### config.mk
export PLATFORM = asap7
export DESIGN_NAME = out_line_sequencer_flat
export DESIGN_NICKNAME = d
export VERILOG_FILES = /design/src/rtl/out_line_sequencer_if.sv /design/src/rtl/out_line_sequencer.sv /design/src/flat_wrapper.sv
export SDC_FILE = /design/constraint.sdc
export NUM_CORES = 1
export LEC_CHECK = 0
export BUFFER_PORTS_ARGS = -buffer_cell BUFx2_ASAP7_75t_R
export CELL_PAD_IN_SITES_DETAIL_PLACEMENT = 0
export CELL_PAD_IN_SITES_GLOBAL_PLACEMENT = 1
export CORE_MARGIN = 1
export CORE_UTILIZATION = 48
export CORNER = TC
export DETAILED_ROUTE_END_ITERATION = 10
export HOLD_SLACK_MARGIN = 12.0
export MAX_ROUTING_LAYER = M5
export PLACE_DENSITY_LB_ADDON = 0.15
export SKIP_CTS_REPAIR_TIMING = 1
export SLEW_MARGIN = 20
export SYNTH_ARGS = -nofsm -noshare
export SYNTH_HDL_FRONTEND = slang
export SYNTH_SLANG_ARGS = --single-unit
### constraint.sdc
# times in ps, capacitances in fF
create_clock -name aclk -period 370 [get_ports aclk]
set_clock_uncertainty 10 [all_clocks]
set_input_delay 18.5 -clock aclk [delete_from_list [all_inputs] [get_ports aclk]]
set_output_delay 18.5 -clock aclk [all_outputs]
set_load 10 [all_outputs]
### src/rtl/out_line_sequencer_if.sv
// Output pixel stream of the line sequencer: valid/ready with end-of-line (tlast)
// and start-of-frame (tuser) tags.
interface out_line_sequencer_if #(
  parameter int unsigned dataWidth = 8
) ();
  logic [dataWidth-1:0] tdata;
  logic                 tvalid;
  logic                 tready;
  logic                 tlast;
  logic                 tuser;

  modport master (output tdata, output tvalid, output tlast, output tuser, input tready);
  modport slave  (input tdata, input tvalid, input tlast, input tuser, output tready);
endinterface

### src/rtl/out_line_sequencer.sv
// Drains the pass-through (even rows) and interpolated (odd rows) line FIFOs in
// alternation into one tagged pixel stream; reads are paced by a 2-entry credit.
module out_line_sequencer #(
  parameter int unsigned dataWidth = 8,
  parameter int unsigned OUT_W     = 1280,
  parameter int unsigned OUT_H     = 960
) (
  input  logic                 aclk,
  input  logic                 rst_n,
  input  logic                 enable,
  input  logic [dataWidth-1:0] afifo0_out,
  input  logic                 afifo0_empty,
  input  logic                 afifo0_rd_rst_busy,
  output logic                 afifo0_rd_en,
  input  logic [dataWidth-1:0] afifo1_out,
  input  logic                 afifo1_empty,
  input  logic                 afifo1_rd_rst_busy,
  output logic                 afifo1_rd_en,
  output logic                 frame_done,
  out_line_sequencer_if.master m
);

  localparam int unsigned CW = $clog2(OUT_W);
  localparam int unsigned RW = $clog2(OUT_H);
  localparam logic [CW-1:0] COL_LAST = CW'(OUT_W - 1);
  localparam logic [RW-1:0] ROW_LAST = RW'(OUT_H - 1);

  typedef enum logic [1:0] {IDLE, ACTIVE, DRAIN} state_t;

  typedef struct packed {
    logic [dataWidth-1:0] data;
    logic                 last;
    logic                 user;
  } entry_t;

  state_t        state_q, state_d;
  logic [CW-1:0] col_q;
  logic [RW-1:0] row_q;
  logic [RW-1:0] orow_q;
  logic [1:0]    occ_q;
  logic          infl_q, infl_src_q, infl_last_q, infl_user_q;
  entry_t        buf0_q, buf1_q;

  logic   busy, sel_odd, sel_empty, pop, credit_ok, rd_c, last_read;
  entry_t push_e;

  assign busy      = afifo0_rd_rst_busy | afifo1_rd_rst_busy;
  assign sel_odd   = row_q[0];
  assign sel_empty = sel_odd ? afifo0_empty : afifo1_empty;
  assign pop       = m.tvalid & m.tready;
  // Buffered plus in-flight pixels, net of this cycle's pop, must leave room.
  assign credit_ok = (3'(occ_q) + 3'(infl_q) - 3'(pop)) < 3'd2;
  assign last_read = (col_q == COL_LAST) && (row_q == ROW_LAST);

  always_comb begin
    state_d = state_q;
    rd_c    = 1'b0;
    case (state_q)
      IDLE: begin
        if (enable && !busy) state_d = ACTIVE;
      end
      ACTIVE: begin
        rd_c = !sel_empty && !busy && credit_ok;
        if (rd_c && last_read && !enable) state_d = DRAIN;
      end
      DRAIN: begin
        if (occ_q == 2'd0 && !infl_q) state_d = IDLE;
      end
      default: state_d = IDLE;
    endcase
  end

  always_ff @(posedge aclk or negedge rst_n) begin
    if (!rst_n) state_q <= IDLE;
    else        state_q <= state_d;
  end

  assign afifo0_rd_en = rd_c & sel_odd;
  assign afifo1_rd_en = rd_c & ~sel_odd;

  // Issue-side position and the tags that travel with each read.
  always_ff @(posedge aclk or negedge rst_n) begin
    if (!rst_n) begin
      col_q       <= '0;
      row_q       <= '0;
      infl_q      <= 1'b0;
      infl_src_q  <= 1'b0;
      infl_last_q <= 1'b0;
      infl_user_q <= 1'b0;
    end else begin
      infl_q <= rd_c;
      if (rd_c) begin
        infl_src_q  <= sel_odd;
        infl_last_q <= (col_q == COL_LAST);
        infl_user_q <= (col_q == '0) && (row_q == '0);
        if (col_q == COL_LAST) begin
          col_q <= '0;
          row_q <= (row_q == ROW_LAST) ? '0 : row_q + RW'(1);
        end else begin
          col_q <= col_q + CW'(1);
        end
      end
    end
  end

  assign push_e = {(infl_src_q ? afifo0_out : afifo1_out), infl_last_q, infl_user_q};

  // Two-entry output buffer; buf0 is always the head.
  always_ff @(posedge aclk or negedge rst_n) begin
    if (!rst_n) begin
      occ_q  <= 2'd0;
      buf0_q <= '0;
      buf1_q <= '0;
      orow_q <= '0;
    end else begin
      occ_q <= occ_q + 2'(infl_q) - 2'(pop);
      if (pop) buf0_q <= buf1_q;
      if (infl_q) begin
        if ((occ_q - 2'(pop)) == 2'd0) buf0_q <= push_e;
        else                           buf1_q <= push_e;
      end
      if (pop && buf0_q.last) orow_q <= (orow_q == ROW_LAST) ? '0 : orow_q + RW'(1);
    end
  end

  assign m.tvalid   = (occ_q != 2'd0);
  assign m.tdata    = buf0_q.data;
  assign m.tlast    = buf0_q.last;
  assign m.tuser    = buf0_q.user;
  assign frame_done = pop & buf0_q.last & (orow_q == ROW_LAST);

  always @(posedge aclk) begin
    if (rst_n) begin
      assert (!(infl_q && !pop && occ_q == 2'd2))
        else $error("output buffer overflow");
    end
  end

endmodule
### src/flat_wrapper.sv
// flat-port wrapper written by rule: the top's interface ports become plain ports
module out_line_sequencer_flat 
#(
  parameter int unsigned dataWidth = 8,
  parameter int unsigned OUT_W     = 1280,
  parameter int unsigned OUT_H     = 960
)
  (aclk, rst_n, enable, afifo0_out, afifo0_empty, afifo0_rd_rst_busy, afifo0_rd_en, afifo1_out, afifo1_empty, afifo1_rd_rst_busy, afifo1_rd_en, frame_done, m_tdata, m_tvalid, m_tlast, m_tuser, m_tready);
  out_line_sequencer_if #(.dataWidth(dataWidth)) m_i ();
  input  logic aclk;
  input  logic rst_n;
  input  logic enable;
  input  logic [dataWidth-1:0] afifo0_out;
  input  logic afifo0_empty;
  input  logic afifo0_rd_rst_busy;
  output logic afifo0_rd_en;
  input  logic [dataWidth-1:0] afifo1_out;
  input  logic afifo1_empty;
  input  logic afifo1_rd_rst_busy;
  output logic afifo1_rd_en;
  output logic frame_done;
  output wire logic [$bits(m_i.tdata)-1:0] m_tdata;
  output wire logic [$bits(m_i.tvalid)-1:0] m_tvalid;
  output wire logic [$bits(m_i.tlast)-1:0] m_tlast;
  output wire logic [$bits(m_i.tuser)-1:0] m_tuser;
  input wire logic [$bits(m_i.tready)-1:0] m_tready;
  assign m_tdata = m_i.tdata;
  assign m_tvalid = m_i.tvalid;
  assign m_tlast = m_i.tlast;
  assign m_tuser = m_i.tuser;
  assign m_i.tready = m_tready;
  out_line_sequencer #(.dataWidth(dataWidth), .OUT_W(OUT_W), .OUT_H(OUT_H)) u_core (.aclk(aclk), .rst_n(rst_n), .enable(enable), .afifo0_out(afifo0_out), .afifo0_empty(afifo0_empty), .afifo0_rd_rst_busy(afifo0_rd_rst_busy), .afifo0_rd_en(afifo0_rd_en), .afifo1_out(afifo1_out), .afifo1_empty(afifo1_empty), .afifo1_rd_rst_busy(afifo1_rd_rst_busy), .afifo1_rd_en(afifo1_rd_en), .frame_done(frame_done), .m(m_i));
endmodule
# [Word level (Yosys, flattened, before mapping)]
# Index checks and enable logic that the tools add are counted.
[word_totals] regBits=59 latchBits=0 mem_bits_rw=0 romBits=0 in_bits=24 n_memories=0
[classes] n_addsub=8 n_mul=0 n_div=0 magnitude_cmp=1 n_eq_ne=8 n_shift=0 muxes=13 bitwise_logic=8 n_reduce_logical=22
[op_table] cell="2-to-1 mux 10 bit" n=5
[op_table] cell="adder 10 x 1 -> 10 bit, second input constant" n=2
[op_table] cell="equality test 10 bit, second input constant" n=2
[op_table] cell="adder 11 x 1 -> 11 bit, second input constant" n=1
[op_table] cell="equality test 11 bit, second input constant" n=1
[op_table] cell="zero test 11 bit" n=1
[op_table] cell="2-to-1 mux 11 bit" n=1
[op_table] cell="zero test 10 bit" n=1
[op_table] cell="logical AND 1 bit" n=9
[op_table] cell="2-to-1 mux 8 bit" n=1
[op_table] cell="zero test 2 bit" n=3
[op_table] cell="2-to-1 mux 2 bit" n=3
[op_table] cell="!= test 2 x 1 -> 1 bit, second input constant" n=3
[op_table] cell="case mux 2 bit (3 select lines)" n=1
[op_table] cell="bitwise AND 1 bit" n=5
[op_table] cell="zero test 1 bit" n=4
[op_table] cell="AND reduction 2 bit" n=2
[op_table] cell="subtractor 2 x 1 -> 2 bit" n=2
[op_table] cell="adder 2 x 1 -> 3 bit" n=1
[op_table] cell="< comparator 3 x 2 -> 1 bit, second input constant" n=1
[op_table] cell="AND reduction 3 bit" n=1
[op_table] cell="subtractor 3 x 1 -> 3 bit" n=1
[op_table] cell="adder 2 x 1 -> 2 bit" n=1
[op_table] cell="equality test 2 x 1 -> 1 bit, second input constant" n=1
[op_table] cell="5 further kinds" n=7

# [Depth between registers and ports, before layout]
# Gate-level depths: netlist of the first run.
[logic_depth] word_depth=9 ltp_mapped=8 depth_no_buf=6

# [Least setup slack after synthesis of the first run]
# OpenSTA, ideal clock, no wires.
[synth_timing] kind="register -> register" from="register u_core.col_q[0]" to="register u_core.row_q[2]" arrival_time_ps=321.3 path_slack_ps=19.7 stages_incl_launch_ff=7 path_buffers=1 period_less_slack_ps=350.3 path_cell_list="DFFASRHQNx1 > OR4x2 > OR4x1 > OR4x1 > BUFx6f > OR3x1 > XOR2x2"
[synth_between] elab_chain_cells=2
[synth_lines] element="start: declaration" line="out_line_sequencer.sv:37" rtl="logic [CW-1:0] col_q;"
[synth_lines] element="start signal: assignment" line="out_line_sequencer.sv:100" rtl="col_q <= col_q + CW'(1);"
[synth_lines] element="equality test 11 bit" line="out_line_sequencer.sv:96" rtl="if (col_q == COL_LAST) begin"
[synth_lines] element="AND reduction 2 bit (no source line)"
[synth_lines] element="end signal: assignment" line="out_line_sequencer.sv:98" rtl="row_q <= (row_q == ROW_LAST) ? '0 : row_q + RW'(1);"
[synth_lines] element="end: declaration" line="out_line_sequencer.sv:38" rtl="logic [RW-1:0] row_q;"
# No other way between the ends.
# A chain may end at the register's enable or synchronous reset.

# [Final worst setup path of the first run]
[layout_timing] from="register u_core.col_q[3]" to="register u_core.row_q[4]"
# The elaborated chain is that of the path after synthesis.

==> reports/metrics.csv, run 1 <==
stage,metric,value,unit
detailed_routing,drt_iter0_markers,62,
synthesis,post-synth-top-area-cell,DFFASRHQNx1,
flow_run,maxCapViolations,0,
setup_path,crit_path_top_delay_cell,DFFASRHQNx1,
power,power_frac_comb,48.3,%
clock_network,clk_latency,61,ps
setup_path,cp.required,403,ps
setup_path,cp-end-kind,flop,
timing,post-route-min-period,362,ps
cells_and_area,multi_input_area,20.4,sq um
clock_network,h-tree-depth,3,
synthesis,ys_types,30,
setup_path,cp.arrival,395,ps
detailed_routing,dr_total_vias,3384,
die,row_count,35,
setup_path,path_cells,OR4x2 > OR4x1 > OR4x2 > OR5x1 > XOR2x2,
setup_path,cp_max_fo,8,
synthesis,ys_ff_latch,59,
global_route,grt_util_all_layers,9.81,%
cells_and_area,layout-drive-gt1-share,41.2,%
clock_network,clock-root-buffer,BUFx2,
min_path,hold_path_class,input pin to flop,
timing,timing.final.crit_share,97.8,%
timing,drv_slew,0,
cells_and_area,fin_cells,551,
timing,fmax,2760,MHz
power,pwr-share-clk,14.9,%
place,post-place-cells,478,
synthesis,mappedNetlistArea,45.6,sq um
cells_and_area,nFillCells,495,
power,power.leakage,41.6,nW
clock_network,clockBufferDepth,2,
global_route,grt_pass1_vias,2972,
detailed_routing,drt_wl_total,847,um
timing,fin_ws,7.99,ps
synthesis,ys_warn_count,1,
detailed_routing,routedWlPerCell,1.54,um
setup_path,rrSetupSlack,8,ps
synthesis,synthCells,310,
die,die_x,11.7,um
detailed_routing,dr.pass1.iters,3,
detailed_routing,drc,0,
setup_path,setup.worst_path.start_class,flop,
setup_path,crit_top_cell,OR4x2,
cells_and_area,nets,500,
clock_network,cts_sinks,59,
die,ios,38,
power,vdd_drop_max,5.10,mV
die,fp.dieH,11.7,um
global_route,grt_max_degree,42,
die,initial_core_util,49.9,%
setup_path,critPathKind,flop to flop,
cells_and_area,ff_latch_area,22.4,sq um
timing,hold_violations,0,
synthesis,synth_seq_area_share,49.1,%
detailed_routing,vias_per_cell,6.14,
die,coreArea,91.3,sq um
place,post-place-ws,11.0,ps
global_route,grt_pass1_wl,1350,um
cells_and_area,diodes,0,
power,pwr-share-seq,36.9,%
power,power_density,14700,mW/mm^2
clock_network,clk_pin_slew,33,ps
timing,finalSetupViolCount,0,
synthesis,syn_avg_cell_area,0.147,sq um
setup_path,reg2reg_depth,5,
clock_network,cts_made_buffers,9,
power,p_switching,0.335,mW
detailed_routing,antenna_left,0,
power,intPower,0.536,mW
run_status,outcome,"complete, no violations",
timing,tightest_slew,173,ps
clock_network,cts_tree,done,
min_path,worstHoldPathCells,5,
timing,max_slew_margin,45.9,%
die,die_area,138,sq um
place,port_buffers,37,
place,place.gp.congestion,0.550,
setup_path,max_stage_delay,72,ps
global_route,overflow,0,
synthesis,async_flop_share,100,%
synthesis,yosysTopAreaCellShare,49.1,%
place,hpwl,587,um
synthesis,synth_ff_type,DFFASRHQNx1,
synthesis,synth_top_cells_by_area,"DFFASRHQNx1, AO21x1, XOR2x2",
power,swShare,38.4,%
cells_and_area,area_delta_synth_final,29.9,%
[Yosys cell counts, types with 2 or more instances]
cell,count
OA21x2,16
AND2x2,18
XNOR2x2,6
BUFx2,10
NAND2x1,19
AND3x1,4
OR2x2,4
OA211x2,11
OR5x1,5
OR4x1,16
AND4x1,3
AND5x1,3
AOI21x1,2
OAI21x1,6
AO21x1,37
OR3x1,17
INVx1,40
DFFASRHQNx1,59
NOR2x1,9
OAI22x1,2
XOR2x2,14
[registers in the layout (all words and copies together) (netlist names), 2 cells and up]
name            count
u_core.buf1_q      10
u_core.col_q       11
u_core.orow_q      10
u_core.m.tdata      8
u_core.state_q      2
u_core.occ_q        2
u_core.row_q       10
[power groups by stage]
stage	combinational [mW]	clock [mW]	sequential [mW]
floorplan	0.315	0	0.324
global placement	0.376	0	0.327
detailed placement	0.378	0	0.328
CTS	0.380	0.131	0.322
global route	0.438	0.138	0.326
finish	0.421	0.129	0.321
[layout make-up]
class                      instances  share of cell area (%)
timing repair buffer             109                    14.3
clock buffer                      13                    2.17
tie                               59                    4.36
sequential                        59                    37.8
clock inverter                     3                   0.394
tap                               70                    3.45
multi-input combinational        197                    34.5
inverter                          41                    3.10
[worst max-delay path: cells and delay by family (launching register included)]
family,cells,cell delay [ps]
AND/OR/NAND/NOR,4,225
flip-flops,1,72
XOR/XNOR,1,35
[path summary, 6_finish.rpt]
| check | endpoint | from |
|---|---|---|
| setup / recovery | u_core.row_q[4] | u_core.col_q[3] |
| hold / removal | u_core.buf1_q[8] | afifo1_out[6] |
| setup reg to reg | u_core.row_q[4] | u_core.col_q[3] |
| hold reg to reg | u_core.infl_last_q | u_core.infl_last_q |
| max in group asynchronous | u_core.col_q[0] | rst_n |
| min in group asynchronous | u_core.col_q[2] | rst_n |
[per-stage QoR]
stage | util (%) | TNS, ps | cell area, sq um | hold slack (ps) | power (mW)
final | 64.8 | 0 | 59.2 | 15.8 | 0.871
after CTS | 60.0 | -32.4 | 54.8 | -49.1 | 0.833
after floorplan | - | 0 | 48.1 | -12.7 | 0.638
after global routing | 64.8 | -0.794 | 59.2 | 12.3 | 0.902
after global placement | 58.3 | 0 | 53.3 | 22.5 | 0.703
after detailed placement | 58.3 | 0 | 53.3 | 23.0 | 0.706
[layer usage]
layer / up-vias / wire length, um / GRT usage [%] / share of wire, %
M1: 1332 / - / - / -
M2: 1856 / 318 / 17.1 / 38
M3: 167 / 434 / 15.3 / 51
M4: 29 / 66 / 1.81 / 7.8
M5: 0 / 28 / 2.66 / 3.3
M6: 0 / 0 / - / 0
M7: - / 0 / - / 0
[kinds of logic (layout without fill, tap and decap cells)]
logic type	Yosys count	count (layout)	share of synthesized area (%)
xor+xnor	20	20	7.04
simple gates	100	100	20.5
flops	59	59	49.1
other cells	1	59	0.0959
compound gates	77	77	17.2
buf+inv	53	166	6.11
[cells in the final DEF (no fill, tap or decap), drive strengths merged, types with 5 or more instances in the layout]
master,synthesis,routed
NAND2,19,19
OA211,11,11
NOR2,9,9
OAI21,6,6
XOR2,14,14
OA21,16,16
INV,41,44
OR5,5,5
TIEHI,1,59
AND2,18,18
OR4,17,17
AO21,37,37
DFFASRHQN,59,59
BUF,12,122
XNOR2,6,6
OR3,17,17
No activity file was read; power rests on OpenSTA's default activity.
==> run 2: changes to the inputs <==
PLACE_DENSITY = 0.8   (was not set)
PLACE_DENSITY_LB_ADDON = not set   (was 0.15)
==> run 2 against run 1 <==
Total power rose by 2.5%. Die area did not move. Routed wire length rose by 7.9%. Register-to-register slack improved by 7 ps. Via count rose by 1.7%. Combinational power rose by 1%. Clock power rose by 11%. Design area rose by 0.76%. Global-route usage rose by 0.32 points. Sequential share of layout area fell by 0.29 points. Cell count rose by 0.91%. Critical path type is now flop to output port. Critical endpoint is now afifo1_rd_en. Largest cell class unchanged.
==> reports/metrics.csv, run 2 (synthesis gave the netlist of run 1 again) <==
stage,metric,value,unit
run_status,outcome,"complete, no violations",
setup_path,cp-end-kind,output port,
setup_path,setup.worst_path.start_class,flop,
detailed_routing,dr.pass1.iters,4,
power,power_density,15000,mW/mm^2
place,post-place-ws,18.3,ps
setup_path,cp.required,342,ps
cells_and_area,nets,505,
timing,fmax,2790,MHz
die,ios,38,
die,die_x,11.7,um
timing,rsz0062_at_grt,yes,
place,hpwl,603,um
clock_network,cts_made_buffers,9,
detailed_routing,drc,0,
setup_path,max_stage_delay,70,ps
timing,fin_ws,11.9,ps
cells_and_area,utilization,65.3,%
setup_path,critPathKind,flop to output port,
setup_path,cp.arrival,330,ps
clock_network,cts_sinks,59,
cells_and_area,multi_input_area,20.4,sq um
clock_network,cts_tree,done,
power,vdd_drop_max,4.91,mV
cells_and_area,layout_commonest_cell,BUFx2,
place,post-place-cells,478,
die,fp.dieH,11.7,um
cells_and_area,diodes,0,
setup_path,reg2reg_depth,6,
global_route,grt_util_all_layers,10.1,%
place,port_buffers,37,
cells_and_area,design_area,59.7,sq um
detailed_routing,drt_iter0_markers,90,
power,power.leakage,42.2,nW
timing,drv_slew,0,
cells_and_area,nFillCells,505,
detailed_routing,routedWlPerCell,1.64,um
setup_path,crit_top_cell,AND2x2,
flow_run,maxCapViolations,0,
timing,timing.final.crit_share,96.8,%
timing,finalSetupViolCount,0,
detailed_routing,antenna_left,0,
die,die_area,138,sq um
power,totalPowerFinal,0.893,mW
setup_path,cp_max_fo,9,
timing,fin_setup_tns,0,ps
detailed_routing,drt_wl_total,914,um
setup_path,rrSetupSlack,15,ps
timing,post-route-min-period,358,ps
die,initial_core_util,49.9,%
min_path,hold_path_class,input pin to flop,
global_route,grt_pass1_wl,1380,um
timing,max_slew_margin,45.8,%
setup_path,crit_path_top_delay_cell,DFFASRHQNx1,
global_route,overflow,0,
cells_and_area,area_delta_synth_final,30.9,%
clock_network,clockBufferDepth,2,
timing,hold-worst-slack,15.2,ps
cells_and_area,layout-drive-gt1-share,41.6,%
global_route,grt_max_degree,39,
detailed_routing,vias_per_cell,6.19,
place,place.gp.congestion,0.552,
cells_and_area,ff_latch_area,22.4,sq um
setup_path,path_cells,AND2x2 > AO221x1 > OR3x2 > INVx4 > AND2x2 > BUFx4f,
cells_and_area,fin_cells,556,
place,postPlaceCellArea,53.2,sq um
die,coreArea,91.3,sq um
clock_network,h-tree-depth,3,
cells_and_area,largest_reg_flops,11,
clock_network,clk_pin_slew,33,ps
min_path,worstHoldPathCells,4,
detailed_routing,dr_total_vias,3442,
cells_and_area,layout_common_cells,"BUFx2, DFFASRHQNx1, TIEHIx1, INVx1, AO21x1",
die,row_count,35,
cells_and_area,top_register,u_core.col_q,
clock_network,clock-root-buffer,BUFx2,
clock_network,clk_latency,63,ps
timing,hold_violations,0,
global_route,grt_pass1_vias,2994,
timing,tightest_slew,174,ps
[run 2: cell types whose count changed in the layout (fill, tap and decap cells not counted)]
cell,previous run,this run
OR4x1,15,16
INVx3,2,1
BUFx8,2,1
BUFx3,23,27
OR4x2,2,1
BUFx4f,2,1
BUFx6f,1,0
BUFx2,93,96
BUFx10,1,3
[run 2: power by group]
part           switching, mW  total, mW  internal (mW)
Combinational          0.213      0.426          0.214
Clock                 0.0714      0.143         0.0719
Sequential            0.0560      0.323          0.267
Total                  0.340      0.893          0.553
[run 2: worst max-delay path, delay by kind of cell, from the launching register on]
kind	cells	cell delay, ps
AO/OA/AOI/OAI	1	35
buffers and inverters	2	49
flip-flops	1	70
AND/OR/NAND/NOR	3	108
[run 2: area by class of cell]
cell class | count | area share (%)
Tie cell | 59 | 4.33
Clock inverter | 2 | 0.269
Tap cell | 70 | 3.42
Multi-Input combinational cell | 197 | 34.2
Timing Repair Buffer | 114 | 14.7
Inverter | 41 | 3.08
Sequential cell | 59 | 37.5
Clock buffer | 14 | 2.54
[run 2: path summary, 6_finish.rpt]
path / end / from
worst max-delay path: afifo1_rd_en / u_core.row_q[0]
worst max register to register: u_core.row_q[9] / u_core.col_q[3]
worst min register to register: u_core.infl_last_q / u_core.infl_last_q
min in group asynchronous: u_core.row_q[7] / rst_n
worst min-delay path: u_core.infl_q / afifo0_empty
max in group asynchronous: u_core.buf1_q[5] / rst_n
[run 2: metal layers]
metal	track usage [%]	vias to the layer above	wire (um)
M1	-	1342	-
M2	16.9	1896	331
M3	16.0	166	480
M4	1.90	38	58
M5	3.18	0	44
M6	-	0	0
M7	-	-	0
==> run 3: changes to the inputs <==
CORE_UTILIZATION = 49   (was 48)
CTS_BUF_LIST = BUFx2_ASAP7_75t_R BUFx4_ASAP7_75t_R BUFx8_ASAP7_75t_R   (was not set)
CTS_CLUSTER_SIZE = 12   (was not set)
PLACE_DENSITY = 0.81   (was 0.8)
==> run 3 against run 2 <==
Routed wire length is 2.3% lower. Global-route usage is 0.41 points higher. Worst hold slack worse by 0.21 ps. Critical path type unchanged. Design area is 2.4% lower.
==> reports/metrics.csv, run 3 (synthesis gave the netlist of run 1 again) <==
stage,metric,value,unit
timing,tightest_slew,189,ps
global_route,grt_util_all_layers,10.5,%
detailed_routing,antenna_left,0,
die,ios,38,
detailed_routing,dr_total_vias,3360,
detailed_routing,drt_wl_total,893,um
place,postPlaceCellArea,53.1,sq um
timing,finalSetupViolCount,0,
place,port_buffers,37,
timing,hold_violations,0,
global_route,grt_pass1_vias,3052,
cells_and_area,layout_commonest_cell,BUFx2,
die,coreArea,90.8,sq um
die,fp.dieH,11.6,um
cells_and_area,design_area,58.2,sq um
timing,fmax,2770,MHz
power,power_density,14600,mW/mm^2
setup_path,setup.worst_path.start_class,flop,
setup_path,cp-startpoint,u_core.occ_q[0],
cells_and_area,largest_reg_flops,11,
cells_and_area,utilization,64.1,%
timing,fin_ws,8.80,ps
detailed_routing,routedWlPerCell,1.66,um
place,place.gp.congestion,0.551,
cells_and_area,nets,490,
timing,max_slew_margin,41.0,%
setup_path,r2r-start,u_core.col_q[1],
cells_and_area,top_register,u_core.col_q,
clock_network,cts_tree,done,
timing,post-route-min-period,361,ps
global_route,grt_max_degree,60,
timing,rsz0062_at_grt,yes,
global_route,grt_pass1_wl,1420,um
detailed_routing,dr.pass1.iters,4,
detailed_routing,drt_iter0_markers,71,
clock_network,clockBufferDepth,2,
clock_network,cts_sinks,59,
clock_network,h-tree-depth,3,
min_path,hold_path_class,input pin to flop,
die,row_count,35,
timing,drv_slew,0,
power,totalPowerFinal,0.853,mW
clock_network,cts_made_buffers,9,
cells_and_area,diodes,0,
clock_network,clk_latency,62,ps
power,vdd_drop_max,5.50,mV
clock_network,clock-root-buffer,BUFx2,
die,initial_core_util,50.2,%
timing,fin_setup_tns,0,ps
place,post-place-ws,14.8,ps
cells_and_area,layout_common_cells,"BUFx2, DFFASRHQNx1, TIEHIx1, INVx1, AO21x1",
min_path,min_from,afifo1_out[3],
place,hpwl,613,um
setup_path,critPathKind,flop to output port,
timing,timing.final.crit_share,97.6,%
die,die_x,11.6,um
global_route,overflow,0,
cells_and_area,layout-drive-gt1-share,39.4,%
power,power.leakage,40.5,nW
clock_network,clk_pin_slew,31,ps
cells_and_area,area_delta_synth_final,27.7,%
setup_path,cp.required,342,ps
detailed_routing,drc,0,
setup_path,cp.arrival,333,ps
setup_path,cp_max_fo,5,
flow_run,maxCapViolations,0,
setup_path,cp-end-kind,output port,
die,die_area,136,sq um
detailed_routing,vias_per_cell,6.23,
run_status,outcome,"complete, no violations",
run 3: cell count changes in the layout (fill, tap and decap cells not counted), sizes merged:
cell and delta:
BUF -17
run 3: stage by stage:
stage / hold slack, ps / instances
final: 15.0 / 539
after global routing: 11.7 / 539
after CTS: -18.4 / 491
after detailed placement: 51.2 / 477
after global placement: 52.2 / 477
after floorplan: -12.7 / 368
run 3: path summary, 6_finish.rpt:
kind	to	slack (ps)	cells past startpoint
worst max register to register	u_core.row_q[9]	11	6
worst min register to register	u_core.infl_last_q	49	1
worst min-delay path	u_core.m.tdata[3]	15	5
worst max-delay path	frame_done	9	6
min in group asynchronous	u_core.state_q[1]	17	4
max in group asynchronous	u_core.m.tdata[1]	284	4
run 3: area by class of cell:
cell class	count	area, sq um
Fill cell	534	32.6
Sequential cell	59	22.4
Inverter	41	1.82
Tie cell	59	2.58
Clock buffer	12	1.18
Tap cell	70	2.04
Clock inverter	2	0.131
Timing Repair Buffer	99	7.63
Multi-Input combinational cell	197	20.5
run 3: worst max-delay path: stages, from the launching register on:
cell and delay [ps]:
DFFASRHQNx1 77, BUFx3 29, AND2x4 19, OR5x1 57, OR5x1 51, INVx1 13
BUFx6f 23
run 3: per-layer routing:
layer	part of all wire, %	GRT usage, %	routed length [um]	vias up
M1	-	-	-	1310
M2	38	18.2	335	1848
M3	51	16.9	458	177
M4	8.7	1.83	78	25
M5	2.2	2.45	20	0
M6	0	-	0	0
M7	0	-	0	-
run 3: power breakdown:
group	switching, mW	internal [mW]	total [mW]
Sequential	0.0583	0.267	0.326
Combinational	0.206	0.203	0.409
Clock	0.0654	0.0530	0.118
